### config.mk
export PLATFORM = ihp-sg13g2
export DESIGN_NAME = remap_table_loader
export DESIGN_NICKNAME = d
export VERILOG_FILES = /design/src/rtl/remap_table_loader.sv
export SDC_FILE = /design/constraint.sdc
export NUM_CORES = 1
export LEC_CHECK = 0
export ABC_CLOCK_PERIOD_IN_PS = 1400
export BUFFER_PORTS_ARGS = -buffer_cell sg13g2_buf_1
export CAP_MARGIN = 40
export CELL_PAD_IN_SITES_DETAIL_PLACEMENT = 1
export CELL_PAD_IN_SITES_GLOBAL_PLACEMENT = 1
export CORE_MARGIN = 25
export CORE_UTILIZATION = 40
export CTS_BUF_LIST = sg13g2_buf_2
export DETAILED_ROUTE_END_ITERATION = 12
export PLACE_DENSITY_LB_ADDON = 0.1
export SETUP_SLACK_MARGIN = 0.1
export SLEW_MARGIN = 20
export SYNTH_ARGS = -nofsm -noshare
export SYNTH_HDL_FRONTEND = slang
export SYNTH_SLANG_ARGS = --single-unit
### constraint.sdc
create_clock -name clk -period 1.4 [get_ports clk]
set_input_delay 0.21 -clock clk [delete_from_list [all_inputs] [get_ports clk]]
set_output_delay 0.21 -clock clk [all_outputs]
set_load 0.005 [all_outputs]
### src/rtl/remap_table_loader.sv
// rtl/remap_table_loader.sv - command-driven loader and verifier for the remap register file
//
// Converts host commands into write-port traffic for the remap register file
// and runs read-back verify sweeps through its combinational debug port.
//   clk, reset_n              : clock, asynchronous active-low reset
//   cmd_valid/ready/op/addr/data : host command handshake (accepted only in IDLE)
//   rf_we, rf_addr, rf_data   : register file write port (rf_addr also drives the debug read index)
//   rf_rdata                  : register file debug read data, combinational in rf_addr
//   busy, done                : state not IDLE; one-cycle completion pulse
//   err_count, first_err_addr, err_flag : results of the most recent verify
module remap_table_loader #(
    parameter int ADDR_W = 7,
    parameter int DATA_W = 7,
    parameter int DEPTH  = 128
) (
    input  logic              clk,
    input  logic              reset_n,
    input  logic              cmd_valid,
    output logic              cmd_ready,
    input  logic [1:0]        cmd_op,
    input  logic [ADDR_W-1:0] cmd_addr,
    input  logic [DATA_W-1:0] cmd_data,
    output logic              rf_we,
    output logic [ADDR_W-1:0] rf_addr,
    output logic [DATA_W-1:0] rf_data,
    input  logic [DATA_W-1:0] rf_rdata,
    output logic              busy,
    output logic              done,
    output logic [7:0]        err_count,
    output logic [ADDR_W-1:0] first_err_addr,
    output logic              err_flag
);

    typedef enum logic [2:0] {
        S_IDLE,
        S_WRITE1,
        S_FILL,
        S_VERIFY,
        S_DONE
    } state_t;

    localparam logic [ADDR_W-1:0] LAST_ADDR = ADDR_W'(DEPTH - 1);
    localparam logic [ADDR_W-1:0] ADDR_ONE  = ADDR_W'(1);

    state_t              state_q;
    logic [ADDR_W-1:0]   cnt_q;
    logic [DATA_W-1:0]   data_q;
    logic                pat_const_q;   // 1: constant pattern, 0: identity pattern
    logic                rf_we_q;
    logic [ADDR_W-1:0]   rf_addr_q;
    logic [DATA_W-1:0]   rf_data_q;
    logic                done_q;
    logic [7:0]          err_count_q;
    logic [ADDR_W-1:0]   first_err_addr_q;
    logic                err_flag_q;

    logic [ADDR_W-1:0]   cnt_nxt;
    logic [DATA_W-1:0]   exp_val;
    logic                mismatch;

    assign cnt_nxt  = cnt_q + ADDR_ONE;
    assign exp_val  = pat_const_q ? data_q : DATA_W'(cnt_q);
    // rf_addr equals cnt_q throughout VERIFY, so rf_rdata belongs to cnt_q.
    assign mismatch = (rf_rdata != exp_val);

    always_ff @(posedge clk or negedge reset_n) begin
        if (!reset_n) begin
            state_q          <= S_IDLE;
            cnt_q            <= '0;
            data_q           <= '0;
            pat_const_q      <= 1'b0;
            rf_we_q          <= 1'b0;
            rf_addr_q        <= '0;
            rf_data_q        <= '0;
            done_q           <= 1'b0;
            err_count_q      <= '0;
            first_err_addr_q <= '0;
            err_flag_q       <= 1'b0;
        end else begin
            case (state_q)
                S_IDLE: begin
                    if (cmd_valid) begin
                        data_q      <= cmd_data;
                        pat_const_q <= (cmd_op == 2'b10) || ((cmd_op == 2'b11) && cmd_addr[0]);
                        cnt_q       <= '0;
                        // Output registers are loaded here so the first write/read
                        // address is valid in the very first cycle after accept.
                        case (cmd_op)
                            2'b00: begin
                                state_q   <= S_WRITE1;
                                rf_we_q   <= 1'b1;
                                rf_addr_q <= cmd_addr;
                                rf_data_q <= cmd_data;
                            end
                            2'b01, 2'b10: begin
                                state_q   <= S_FILL;
                                rf_we_q   <= 1'b1;
                                rf_addr_q <= '0;
                                rf_data_q <= (cmd_op == 2'b10) ? cmd_data : '0;
                            end
                            default: begin
                                state_q          <= S_VERIFY;
                                rf_we_q          <= 1'b0;
                                rf_addr_q        <= '0;
                                err_count_q      <= '0;
                                first_err_addr_q <= '0;
                                err_flag_q       <= 1'b0;
                            end
                        endcase
                    end
                end
                S_WRITE1: begin
                    rf_we_q <= 1'b0;
                    done_q  <= 1'b1;
                    state_q <= S_DONE;
                end
                S_FILL: begin
                    if (cnt_q == LAST_ADDR) begin
                        rf_we_q <= 1'b0;
                        done_q  <= 1'b1;
                        state_q <= S_DONE;
                    end else begin
                        cnt_q     <= cnt_nxt;
                        rf_addr_q <= cnt_nxt;
                        rf_data_q <= pat_const_q ? data_q : DATA_W'(cnt_nxt);
                    end
                end
                S_VERIFY: begin
                    if (mismatch) begin
                        if (err_count_q != 8'hFF) begin
                            err_count_q <= err_count_q + 8'd1;
                        end
                        if (!err_flag_q) begin
                            first_err_addr_q <= cnt_q;
                            err_flag_q       <= 1'b1;
                        end
                    end
                    if (cnt_q == LAST_ADDR) begin
                        done_q  <= 1'b1;
                        state_q <= S_DONE;
                    end else begin
                        cnt_q     <= cnt_nxt;
                        rf_addr_q <= cnt_nxt;
                    end
                end
                S_DONE: begin
                    done_q  <= 1'b0;
                    state_q <= S_IDLE;
                end
                default: begin
                    rf_we_q <= 1'b0;
                    done_q  <= 1'b0;
                    state_q <= S_IDLE;
                end
            endcase
        end
    end

    assign cmd_ready      = (state_q == S_IDLE);
    assign busy           = (state_q != S_IDLE);
    assign rf_we          = rf_we_q;
    assign rf_addr        = rf_addr_q;
    assign rf_data        = rf_data_q;
    assign done           = done_q;
    assign err_count      = err_count_q;
    assign first_err_addr = first_err_addr_q;
    assign err_flag       = err_flag_q;

endmodule

# After elaboration in Yosys (flattened, before gate mapping)
# Cells that the tools add are included.
[totals]
ff_bits = 50
in_bits = 26
out_inout_bits = 34
word_cells = 93
[classes]
addsub = 2
n_eq_ne = 20
muxes = 37
bitwise = 2
n_reduce_logical = 21
[ops]
columns = ["op", "count"]
rows = [
  ["2-to-1 mux 7 bit", 13],
  ["case mux 7 bit (2 select lines)", 5],
  ["2-to-1 mux 8 bit", 4],
  ["!= test 2 bit (second input constant)", 8],
  ["case mux 8 bit (2 select lines)", 1],
  ["AND reduction 5 bit", 2],
  ["case mux 3 bit (3 select lines)", 1],
  ["adder 8 x 1 -> 8 bit (second input constant)", 1],
  ["!= test 8 bit (second input constant)", 1],
  ["AND reduction 4 bit", 2],
  ["adder 7 x 1 -> 7 bit (second input constant)", 1],
  ["== test 7 bit (second input constant)", 1],
  ["2-to-1 mux 1 bit", 7],
  ["!= test 7 bit", 1],
  ["== test 3 x 2 -> 1 bit (second input constant)", 2],
  ["2-to-1 mux 3 bit", 2],
  ["case mux 1 bit (3 select lines)", 2],
  ["AND reduction 2 bit", 3],
  ["AND reduction 3 bit", 2],
  ["nonzero test 2 bit", 3],
  ["OR reduction 2 bit", 3],
  ["== test 2 bit (second input constant)", 2],
  ["case mux 2 bit (2 select lines)", 1],
  ["== test 3 x 1 -> 1 bit (second input constant)", 1],
  ["12 further kinds", 13],
]

# Depth between registers and ports, before layout
# Gate-level depths: netlist (run 1).
[depth]
ltp_word = 5
ltp_mapped = 8
ltp_nobuf = 7

# Least setup slack after synthesis (run 1)
# Ideal clock, no wire load.
[synth_timing]
path_kind = "register to register"
startpoint = "register pat_const_q"
endpoint = "register first_err_addr_q[1], in the netlist first_err_addr[1]"
arrival_time_ns = 1.187
path_slack_ns = 0.091
stages_incl_launch_ff = 9
path_buffers = 2
path_cell_list = "dfrbpq_1 buf_16 mux2_1 xnor2_1 nand4_1 o21ai_1 nand2b_1 buf_8 mux2_1"
[synth_via]
elab_chain_len = 4
[synth_lines]
columns = ["item", "line_no", "rtl"]
rows = [
  ["from (decl)", "48", "logic pat_const_q;"],
  ["from (signal assigned)", "84", "pat_const_q <= (cmd_op == 2'b10) || ((cmd_op == 2'b11) && cmd_addr[0]);"],
  ["2-to-1 mux 7 bit", "62", "assign exp_val = pat_const_q ? data_q : DATA_W'(cnt_q);"],
  ["!= test 7 bit", "64", "assign mismatch = (rf_rdata != exp_val);"],
  ["!= test 2 bit (no source line)", "--", ""],
  ["AND reduction 5 bit (no source line)", "--", ""],
  ["to (signal assigned)", "134", "first_err_addr_q <= cnt_q;"],
  ["to (decl)", "54", "logic [ADDR_W-1:0] first_err_addr_q;"],
]
# No other way between the ends.
# A chain may end at the register's enable or synchronous reset.

# Worst setup path after layout (run 1)
[layout_timing]
startpoint = "register pat_const_q"
endpoint = "register err_count_q[0], in the netlist err_count[0]"
[layout_via]
elab_chain_len = 4
[layout_lines]
columns = ["item", "line_no", "rtl"]
rows = [
  ["2-to-1 mux 7 bit", "62", ""],
  ["!= test 7 bit", "64", ""],
  ["!= test 2 bit (no source line)", "--", ""],
  ["AND reduction 5 bit (no source line)", "--", ""],
  ["to (signal assigned)", "131", "err_count_q <= err_count_q + 8'd1;"],
  ["to (decl)", "53", "logic [7:0] err_count_q;"],
]
# No other way between the ends.

==> impl_metrics.csv, run 1 <==
group,metric,value,unit
hold_path,min_path_type,"primary input to register",
routing,drt_iter0_drc,94,
floorplanning,pin_count,60,
sta,finalCriticalPeriod,1.35,ns
routing,detail-route-antenna-nets,0,
status,status,"complete, no violations",
placement,io_buffers,59,
sta,tns,0,ns
floorplanning,dieArea,0.0257,mm2
hold_path,hold_depth,3,
worst_setup_path,required,1.57,ns
finish,insertedDiodeCount,0,
sta,finalHoldViolations,0,
grt,grt_first_pass_wirelength,17200,um
cts,root_buffer,"buf_2",
cts,clock_latency,0.28,ns
worst_setup_path,reg2reg_depth,8,
yosys,synth_fp_nets,299,
sta,timing.final.crit_share,96.7,%
routing,first_pass_iters,4,
routing,routed_wl,11000,um
sta,worst_pin_slew,0.304,ns
worst_setup_path,crit_fanout,8,
finish,fin_nets,407,
cts,max-clock-path-buffers,2,
yosys,syn_area,0.00486,mm2
sta,slew_viol_final,0,
finish,final_cell_mix,"buf_1 (93), dfrbpq_1 (44), o21ai_1 (35)",
power_and_ir_drop,p_leak,353,nW
worst_setup_path,crit_buf_inv,2,
yosys,synth_seq_cells,50,
worst_setup_path,path_delay_family,"simple AND/OR/NAND/NOR gates",
cts,cts_tree,"done",
finish,fin_util,49.4,%
sta,relSlewSlack,87.9,%
worst_setup_path,critPathLaunchType,"register",
cts,clock-sinks,50,
floorplanning,num_rows,28,
sta,rsz0062_at_grt,"true",
floorplanning,core,0.0116,mm2
routing,post_drt_wl_per_cell,28.6,um
cts,cts.clk_slew.worst_paths,0.09,ns
yosys,ys_types,33,
floorplanning,die_h,160,um
yosys,yosysSeqAreaShare,50.4,%
grt,overflow,0,
sta,skew,0.0160,ns
cts,cts.htree.levels,3,
worst_setup_path,cpMaxStageDelayCell,"dfrbpq_2",
worst_setup_path,slowest_delay,0.22,ns
cts,cts_buffers,9,
floorplanning,die_x,160,um
job,maxCapViolCount,0,
finish,layout-drive-gt1-share,10.6,%
power_and_ir_drop,power_density,995,mW/mm2
grt,grt_start_max_net_pins,9,
finish,syn2layout_area_growth,17.6,%
grt,grt_pass1_vias,2519,
sta,hold_slack,0.108,ns
worst_setup_path,worstSetupPathType,"register to register",
sta,drv_fanout,0,
worst_setup_path,cp.arrival,1.52,ns
worst_setup_path,cp_num_cells,8,
sta,max_freq,739,MHz
yosys,syn_inst,273,
power_and_ir_drop,ir_worst_vdd,10.5,mV
routing,viasPerCell,5.94,
placement,dp_hpwl,8950,um
worst_setup_path,cp-end-kind,"register",
routing,route.detailed.drc,0,
sta,setup_violations,0,
worst_setup_path,path_cells,"buf_8 -> mux2_1 -> xnor2_1 -> nand4_1 -> o21ai_1 -> buf_2 -> or2_1 -> a21o_1",
finish,layout_commonest_cell,"buf_1",
grt,antenna_found_initial,0,
yosys,synth_warnings,1,
floorplanning,taps,0,
floorplanning,start_util,42.0,%
placement,routabilityCongestion,0.497,
grt,grt.total_usage,6.01,%
yosys,syn_area_per_cell,17.8,um2
routing,wl_metal3,5160,um
routing,num_vias,2293,
routing,dr_wl_metal4,71,um
routing,metal2Wirelength,5820,um
==> metrics by stage <==
stage | instances | setup slack, ns | power (mW) | cell area (um2)
finish | 386 | 0.0466 | 5.69 | 5720
global placement | 360 | 0.0851 | 5.11 | 5460
CTS | 379 | 0.0491 | 5.64 | 5630
floorplan | 273 | 0.118 | 4.41 | 4870
detailed placement | 360 | 0.0297 | 5.14 | 5460
global route | 386 | -0.0411 | 6.10 | 5720
==> report_power, final <==
part / switching [mW] / total [mW] / internal [mW]
Combinational: 1.11 / 2.20 / 1.09
Clock: 0.326 / 0.480 / 0.154
Sequential: 0.258 / 3.01 / 2.75
==> cell families after synthesis <==
logic type / Yosys count / synth area share [%]
and+or+nand+nor: 92 / 16.9
AOI/OAI and AO/OA: 61 / 12.4
DFF: 50 / 50.4
muxes: 31 / 11.6
xor gates and xnor gates: 13 / 3.88
buffers and inverters: 26 / 4.89
==> final cells by class <==
cell class | count | area (um2)
clock buffer | 10 | 90.7
sequential | 50 | 2460
timing repair buffer | 108 | 860
multi-input combinational | 197 | 2190
fill | 831 | 5860
inverter | 15 | 87.1
clock inverter | 6 | 32.7
==> repair_timing <==
action / in CTS / in global routing
pin swaps: 4 / 5
resized for setup: 2 / 12
hold buffers: 0 / 0
setup buffers: 3 / 7
setup endpoints to repair: 14 / 36
==> metal layers <==
| layer | track usage [%] | vias to the layer above | part of all wire (%) |
|---|---|---|---|
| Metal1 | - | 1218 | - |
| Metal2 | 14.8 | 1056 | 53 |
| Metal3 | 9.80 | 19 | 47 |
| Metal4 | 0 | 0 | 0.64 |
| Metal5 | 0 | - | 0 |
==> final timing paths <==
| path | start | end | slack [ns] |
|---|---|---|---|
| hold reg to reg | rf_addr[3] | rf_addr[3] | 0.30 |
| max in group asynchronous | reset_n | cnt_q[5] | 0.80 |
| min in group asynchronous | reset_n | data_q[6] | 0.26 |
| hold / removal | cmd_addr[3] | rf_addr[3] | 0.11 |
| setup reg to reg | pat_const_q | err_count[0] | 0.05 |
| setup / recovery | pat_const_q | err_count[0] | 0.05 |
==> synth_stat cells (all sizes together) <==
master | n | area [um2]
nand4 | 7 | 76.2
mux2 | 31 | 562
inv | 15 | 83.5
nor2b | 3 | 30.8
nand3b | 1 | 12.7
and2 | 12 | 109
dfrbpq | 50 | 2450
a21o | 6 | 76.2
a22oi | 4 | 43.4
a21oi | 14 | 138
or3 | 1 | 12.7
nand3 | 15 | 136
nor2 | 14 | 105
nor4 | 2 | 21.8
nand2b | 5 | 50.8
nor3 | 3 | 27.2
and4 | 3 | 43.5
o21ai | 35 | 318
xnor2 | 11 | 160
a221oi | 2 | 29.0
buf | 11 | 154
xor2 | 2 | 29.0
or2 | 1 | 9.07
and3 | 1 | 12.7
nand2 | 24 | 174
==> flip-flops by register name, summed over array words and instances (netlist names) <==
signal,cells
cnt_q,7
data_q,7
done,1
err_count,8
err_flag,1
first_err_addr,7
pat_const_q,1
rf_addr,7
rf_data,7
rf_we,1
state_q,3
==> worst min-delay path: cells and delay by family <==
kind	cells	cell delay, ns
buffers and inverters	1	0.05
AOI/OAI and AO/OA	2	0.10
No activity file was read; power rests on OpenSTA's default activity.
==> run 2, diff against run 1 <==
CTS_BUF_LIST = sg13g2_buf_8 sg13g2_buf_16   (was sg13g2_buf_2)
==> impl_metrics.csv, run 2 (synthesized netlist as in run 1, its figures left out) <==
group,metric,value,unit
cts,cts_tree,"done",
floorplanning,start_util,42.0,%
sta,timing.final.crit_share,95.1,%
sta,slew_viol_final,0,
worst_setup_path,r2r-end,"err_count[0]",
finish,syn2layout_area_growth,19.8,%
grt,grt.total_usage,6.03,%
sta,setup_violations,0,
floorplanning,pin_count,60,
floorplanning,num_rows,28,
hold_path,min_to,"rf_addr[3]",
worst_setup_path,critPathLaunchType,"register",
worst_setup_path,cp.arrival,1.40,ns
grt,antenna_found_initial,0,
cts,cts.htree.levels,3,
finish,layout_commonest_cell,"buf_1",
hold_path,min_path_type,"primary input to register",
worst_setup_path,required,1.46,ns
floorplanning,core,0.0116,mm2
grt,grt_pass1_vias,2510,
cts,cts.clk_slew.worst_paths,0.03,ns
finish,insertedDiodeCount,0,
floorplanning,die_x,160,um
sta,rsz0062_at_grt,"true",
floorplanning,die_h,160,um
power_and_ir_drop,p_leak,349,nW
hold_path,hold_depth,3,
sta,max_freq,751,MHz
sta,skew,0.00443,ns
sta,finalCriticalPeriod,1.33,ns
cts,holdBufCountCts,0,
finish,largest_register_ffs,8,
routing,route.detailed.drc,0,
hold_path,hold_path_startpoint,"cmd_addr[3]",
worst_setup_path,cp-end-kind,"register",
routing,metal2Wirelength,5840,um
routing,dr_wl_metal4,116,um
power_and_ir_drop,ir_worst_vdd,7.25,mV
cts,clock_latency,0.18,ns
sta,drv_fanout,0,
grt,grt_start_max_net_pins,9,
sta,hold_slack,0.223,ns
cts,cts_buffers,9,
routing,viasPerCell,5.95,
floorplanning,taps,0,
grt,grt_first_pass_wirelength,17300,um
routing,post_drt_wl_per_cell,28.9,um
worst_setup_path,reg2reg_depth,8,
placement,routabilityCongestion,0.497,
routing,num_vias,2277,
finish,final_cell_mix,"buf_1 (90), dfrbpq_1 (47), o21ai_1 (35)",
cts,clock-sinks,50,
finish,layout-drive-gt1-share,9.66,%
power_and_ir_drop,power,6.11,mW
grt,overflow,0,
worst_setup_path,rrSetupSlack,0.07,ns
status,status,"complete, no violations",
worst_setup_path,worstSetupPathType,"register to register",
routing,first_pass_iters,4,
worst_setup_path,crit_fanout,8,
placement,dp_hpwl,8950,um
job,maxCapViolCount,0,
worst_setup_path,r2r_start,"pat_const_q",
floorplanning,dieArea,0.0257,mm2
finish,fin_nets,404,
cts,max-clock-path-buffers,2,
cts,root_buffer,"buf_8",
routing,drt_iter0_drc,121,
routing,wl_metal3,5120,um
routing,detail-route-antenna-nets,0,
power_and_ir_drop,power_density,1050,mW/mm2
placement,io_buffers,59,
sta,finalHoldViolations,0,
finish,fillCellCount,823,
sta,relSlewSlack,87.9,%
sta,worst_pin_slew,0.303,ns
routing,routed_wl,11100,um
run 2: where the power goes:
group | switching (mW) | total [mW] | internal (mW)
Sequential | 0.259 | 3.03 | 2.77
Combinational | 1.11 | 2.21 | 1.10
Clock | 0.380 | 0.869 | 0.488
run 2: final cells by class:
type	count	area (um2)	share of cell area [%]
flip-flops and latches	50	2450	42.1
inverters	15	83.5	1.43
clock buffers	9	212	3.64
clock inverters	7	38.1	0.654
repair buffers	105	853	14.6
multi-input cells	197	2190	37.5
run 2: timing repair:
action                     CTS  global route
resized for setup            1             8
setup buffers                3             4
pin swaps                    3             3
setup endpoints to repair   12            35
run 2: worst max-delay path, stage by stage, from the launching register on:
cell and delay (ns):
dfrbpq_2 0.19, buf_8 0.09, mux2_1 0.16, xnor2_1 0.08, nand4_1 0.17, o21ai_1 0.17, buf_2 0.15, or2_1 0.10
a21o_1 0.10
run 2: through the flow:
stage	cell area [um2]	instances	setup TNS (ns)	setup slack [ns]	util, %
after detailed placement	5460	360	0	0.0297	47.1
final	5830	383	0	0.0691	50.3
after global routing	5830	383	-0.0250	-0.0144	50.3
after global placement	5460	360	0	0.0851	47.1
after floorplan	4870	273	0	0.118	-
after CTS	5750	379	0	0.0752	49.6
run 2: layer usage:
metal   vias to the layer above  GRT usage [%]  part of all wire, %
Metal2                     1045           14.8                   53
Metal1                     1216              -                    -
Metal5                        -              0                    0
Metal3                       16           9.84                   46
Metal4                        0              0                  1.0
run 2: how the worst max path moves through the flow:
stage,slack [ns],to,from
6_report,0.07,err_count[0],pat_const_q
5_1_grt,-0.01,err_count[0],pat_const_q
4_1_cts,0.08,err_count[0],pat_const_q
3_5_place_dp,0.03,first_err_addr[1],pat_const_q
3_3_place_gp,0.09,err_count[0],pat_const_q
2_1_floorplan,0.12,first_err_addr[1],pat_const_q
==> run 3, diff against run 2 <==
RECOVER_POWER = 100   (was default)
==> impl_metrics.csv, run 3 (synthesized netlist as in run 1, its figures left out) <==
group,metric,value,unit
placement,io_buffers,59,
finish,insertedDiodeCount,0,
worst_setup_path,critPathLaunchType,"register",
worst_setup_path,cpMaxStageDelayCell,"dfrbpq_2",
routing,first_pass_iters,4,
worst_setup_path,worstSetupPathType,"register to register",
sta,finalHoldViolations,0,
grt,overflow,0,
cts,cts.clk_slew.worst_paths,0.03,ns
floorplanning,die_h,160,um
sta,max_freq,750,MHz
floorplanning,dieArea,0.0257,mm2
floorplanning,core,0.0116,mm2
cts,cts.htree.levels,3,
routing,num_vias,2277,
routing,drt_iter0_drc,113,
worst_setup_path,crit_fanout,8,
finish,final_cell_mix,"buf_1 (94), dfrbpq_1 (47), o21ai_1 (35)",
cts,max-clock-path-buffers,2,
power_and_ir_drop,p_leak,350,nW
floorplanning,pin_count,60,
routing,viasPerCell,5.95,
routing,post_drt_wl_per_cell,28.9,um
hold_path,min_path_type,"primary input to register",
placement,dp_worst_setup_slack,0.0297,ns
routing,routed_wl,11100,um
sta,finalWorstSetupSlack,0.0668,ns
routing,route.detailed.drc,0,
grt,grt.total_usage,6.03,%
worst_setup_path,cp.arrival,1.40,ns
finish,fin_util,50.2,%
worst_setup_path,required,1.46,ns
floorplanning,start_util,42.0,%
status,status,"complete, no violations",
cts,clock-sinks,50,
placement,dp_cells,360,
power_and_ir_drop,ir_worst_vdd,7.25,mV
worst_setup_path,crit_buf_inv,2,
sta,drv_fanout,0,
placement,routabilityCongestion,0.497,
placement,dp_hpwl,8950,um
grt,grt_start_max_net_pins,9,
grt,grt_first_pass_wirelength,17300,um
cts,cts_buffers,9,
sta,relSlewSlack,87.8,%
floorplanning,die_x,160,um
finish,layout-drive-gt1-share,7.83,%
sta,timing.final.crit_share,95.2,%
floorplanning,taps,0,
grt,antenna_found_initial,0,
sta,worst_pin_slew,0.306,ns
routing,detail-route-antenna-nets,0,
grt,grt_pass1_vias,2510,
cts,cts_tree,"done",
sta,slew_viol_final,0,
worst_setup_path,path_delay_family,"compound AO/OA/AOI/OAI gates",
finish,largest_register_ffs,8,
job,maxCapViolCount,0,
finish,syn2layout_area_growth,19.5,%
power_and_ir_drop,power_density,1050,mW/mm2
sta,setup_violations,0,
cts,holdBufCountCts,0,
worst_setup_path,slowest_delay,0.19,ns
worst_setup_path,path_cells,"buf_8 -> mux2_1 -> xnor2_1 -> nand4_1 -> o21ai_1 -> buf_2 -> or2_1 -> a21o_1",
worst_setup_path,cp-end-kind,"register",
sta,skew,0.00459,ns
finish,layout_commonest_cell,"buf_1",
finish,finalNonFillerCells,383,
finish,fin_nets,404,
sta,rsz0062_at_grt,"true",
floorplanning,num_rows,28,
sta,finalCriticalPeriod,1.33,ns
cts,clock_latency,0.18,ns
cts,root_buffer,"buf_8",
## run 3: power breakdown
group	internal, mW	switching [mW]	total [mW]
registers	2.77	0.257	3.03
logic	1.10	1.10	2.20
clock network	0.488	0.380	0.869
## run 3: path summary, 6_finish.rpt
path                       cells past startpoint         from  slack, ns           end
setup / recovery                               8  pat_const_q       0.07  err_count[0]
hold / removal                                 3  cmd_addr[3]       0.22    rf_addr[3]
setup reg to reg                               8  pat_const_q       0.07  err_count[0]
hold reg to reg                                2   rf_addr[3]       0.29    rf_addr[3]
max in group asynchronous                      3      reset_n       0.60         rf_we
min in group asynchronous                      1      reset_n       0.35     data_q[6]
## run 3: what timing repair did
action,in CTS,in global routing
endpoints found under the setup margin,12,35
hold endpoints to repair,0,0
setup buffers,3,4
pin swaps,3,3
gates resized for setup,1,8
## run 3: worst register-to-register path: cells and delay by family, from the launching register on
| family | cells | stage delay (ns) |
|---|---|---|
| xor+xnor | 1 | 0.08 |
| flops | 1 | 0.19 |
| compound gates | 2 | 0.28 |
| buf+inv | 2 | 0.24 |
| mux | 1 | 0.16 |
| simple gates | 2 | 0.26 |
## run 3: through the flow
step | hold WS (ns) | setup TNS, ns | instance area [um2] | total power, mW
6_report | 0.223 | 0 | 5810 | 6.10
3_3_place_gp | 0.275 | 0 | 5460 | 5.11
2_1_floorplan | 0.274 | 0 | 4870 | 4.41
3_5_place_dp | 0.280 | 0 | 5460 | 5.14
4_1_cts | 0.218 | 0 | 5750 | 6.06
5_1_grt | 0.225 | -0.0824 | 5810 | 6.52
## run 3: final cells by class
cell class | count | area, um2
Fill cell | 822 | 5770
Multi-Input combinational cell | 197 | 2180
Timing Repair Buffer | 105 | 846
Sequential cell | 50 | 2450
Clock buffer | 9 | 212
Inverter | 15 | 81.6
Clock inverter | 7 | 38.1
## run 3: per-layer routing
metal / global-route usage, % / routed length [um] / vias up
Metal4: 0 / 131 / 0
Metal5: 0 / 0 / -
Metal1: - / - / 1216
Metal3: 9.84 / 5120 / 15
Metal2: 14.8 / 5820 / 1046
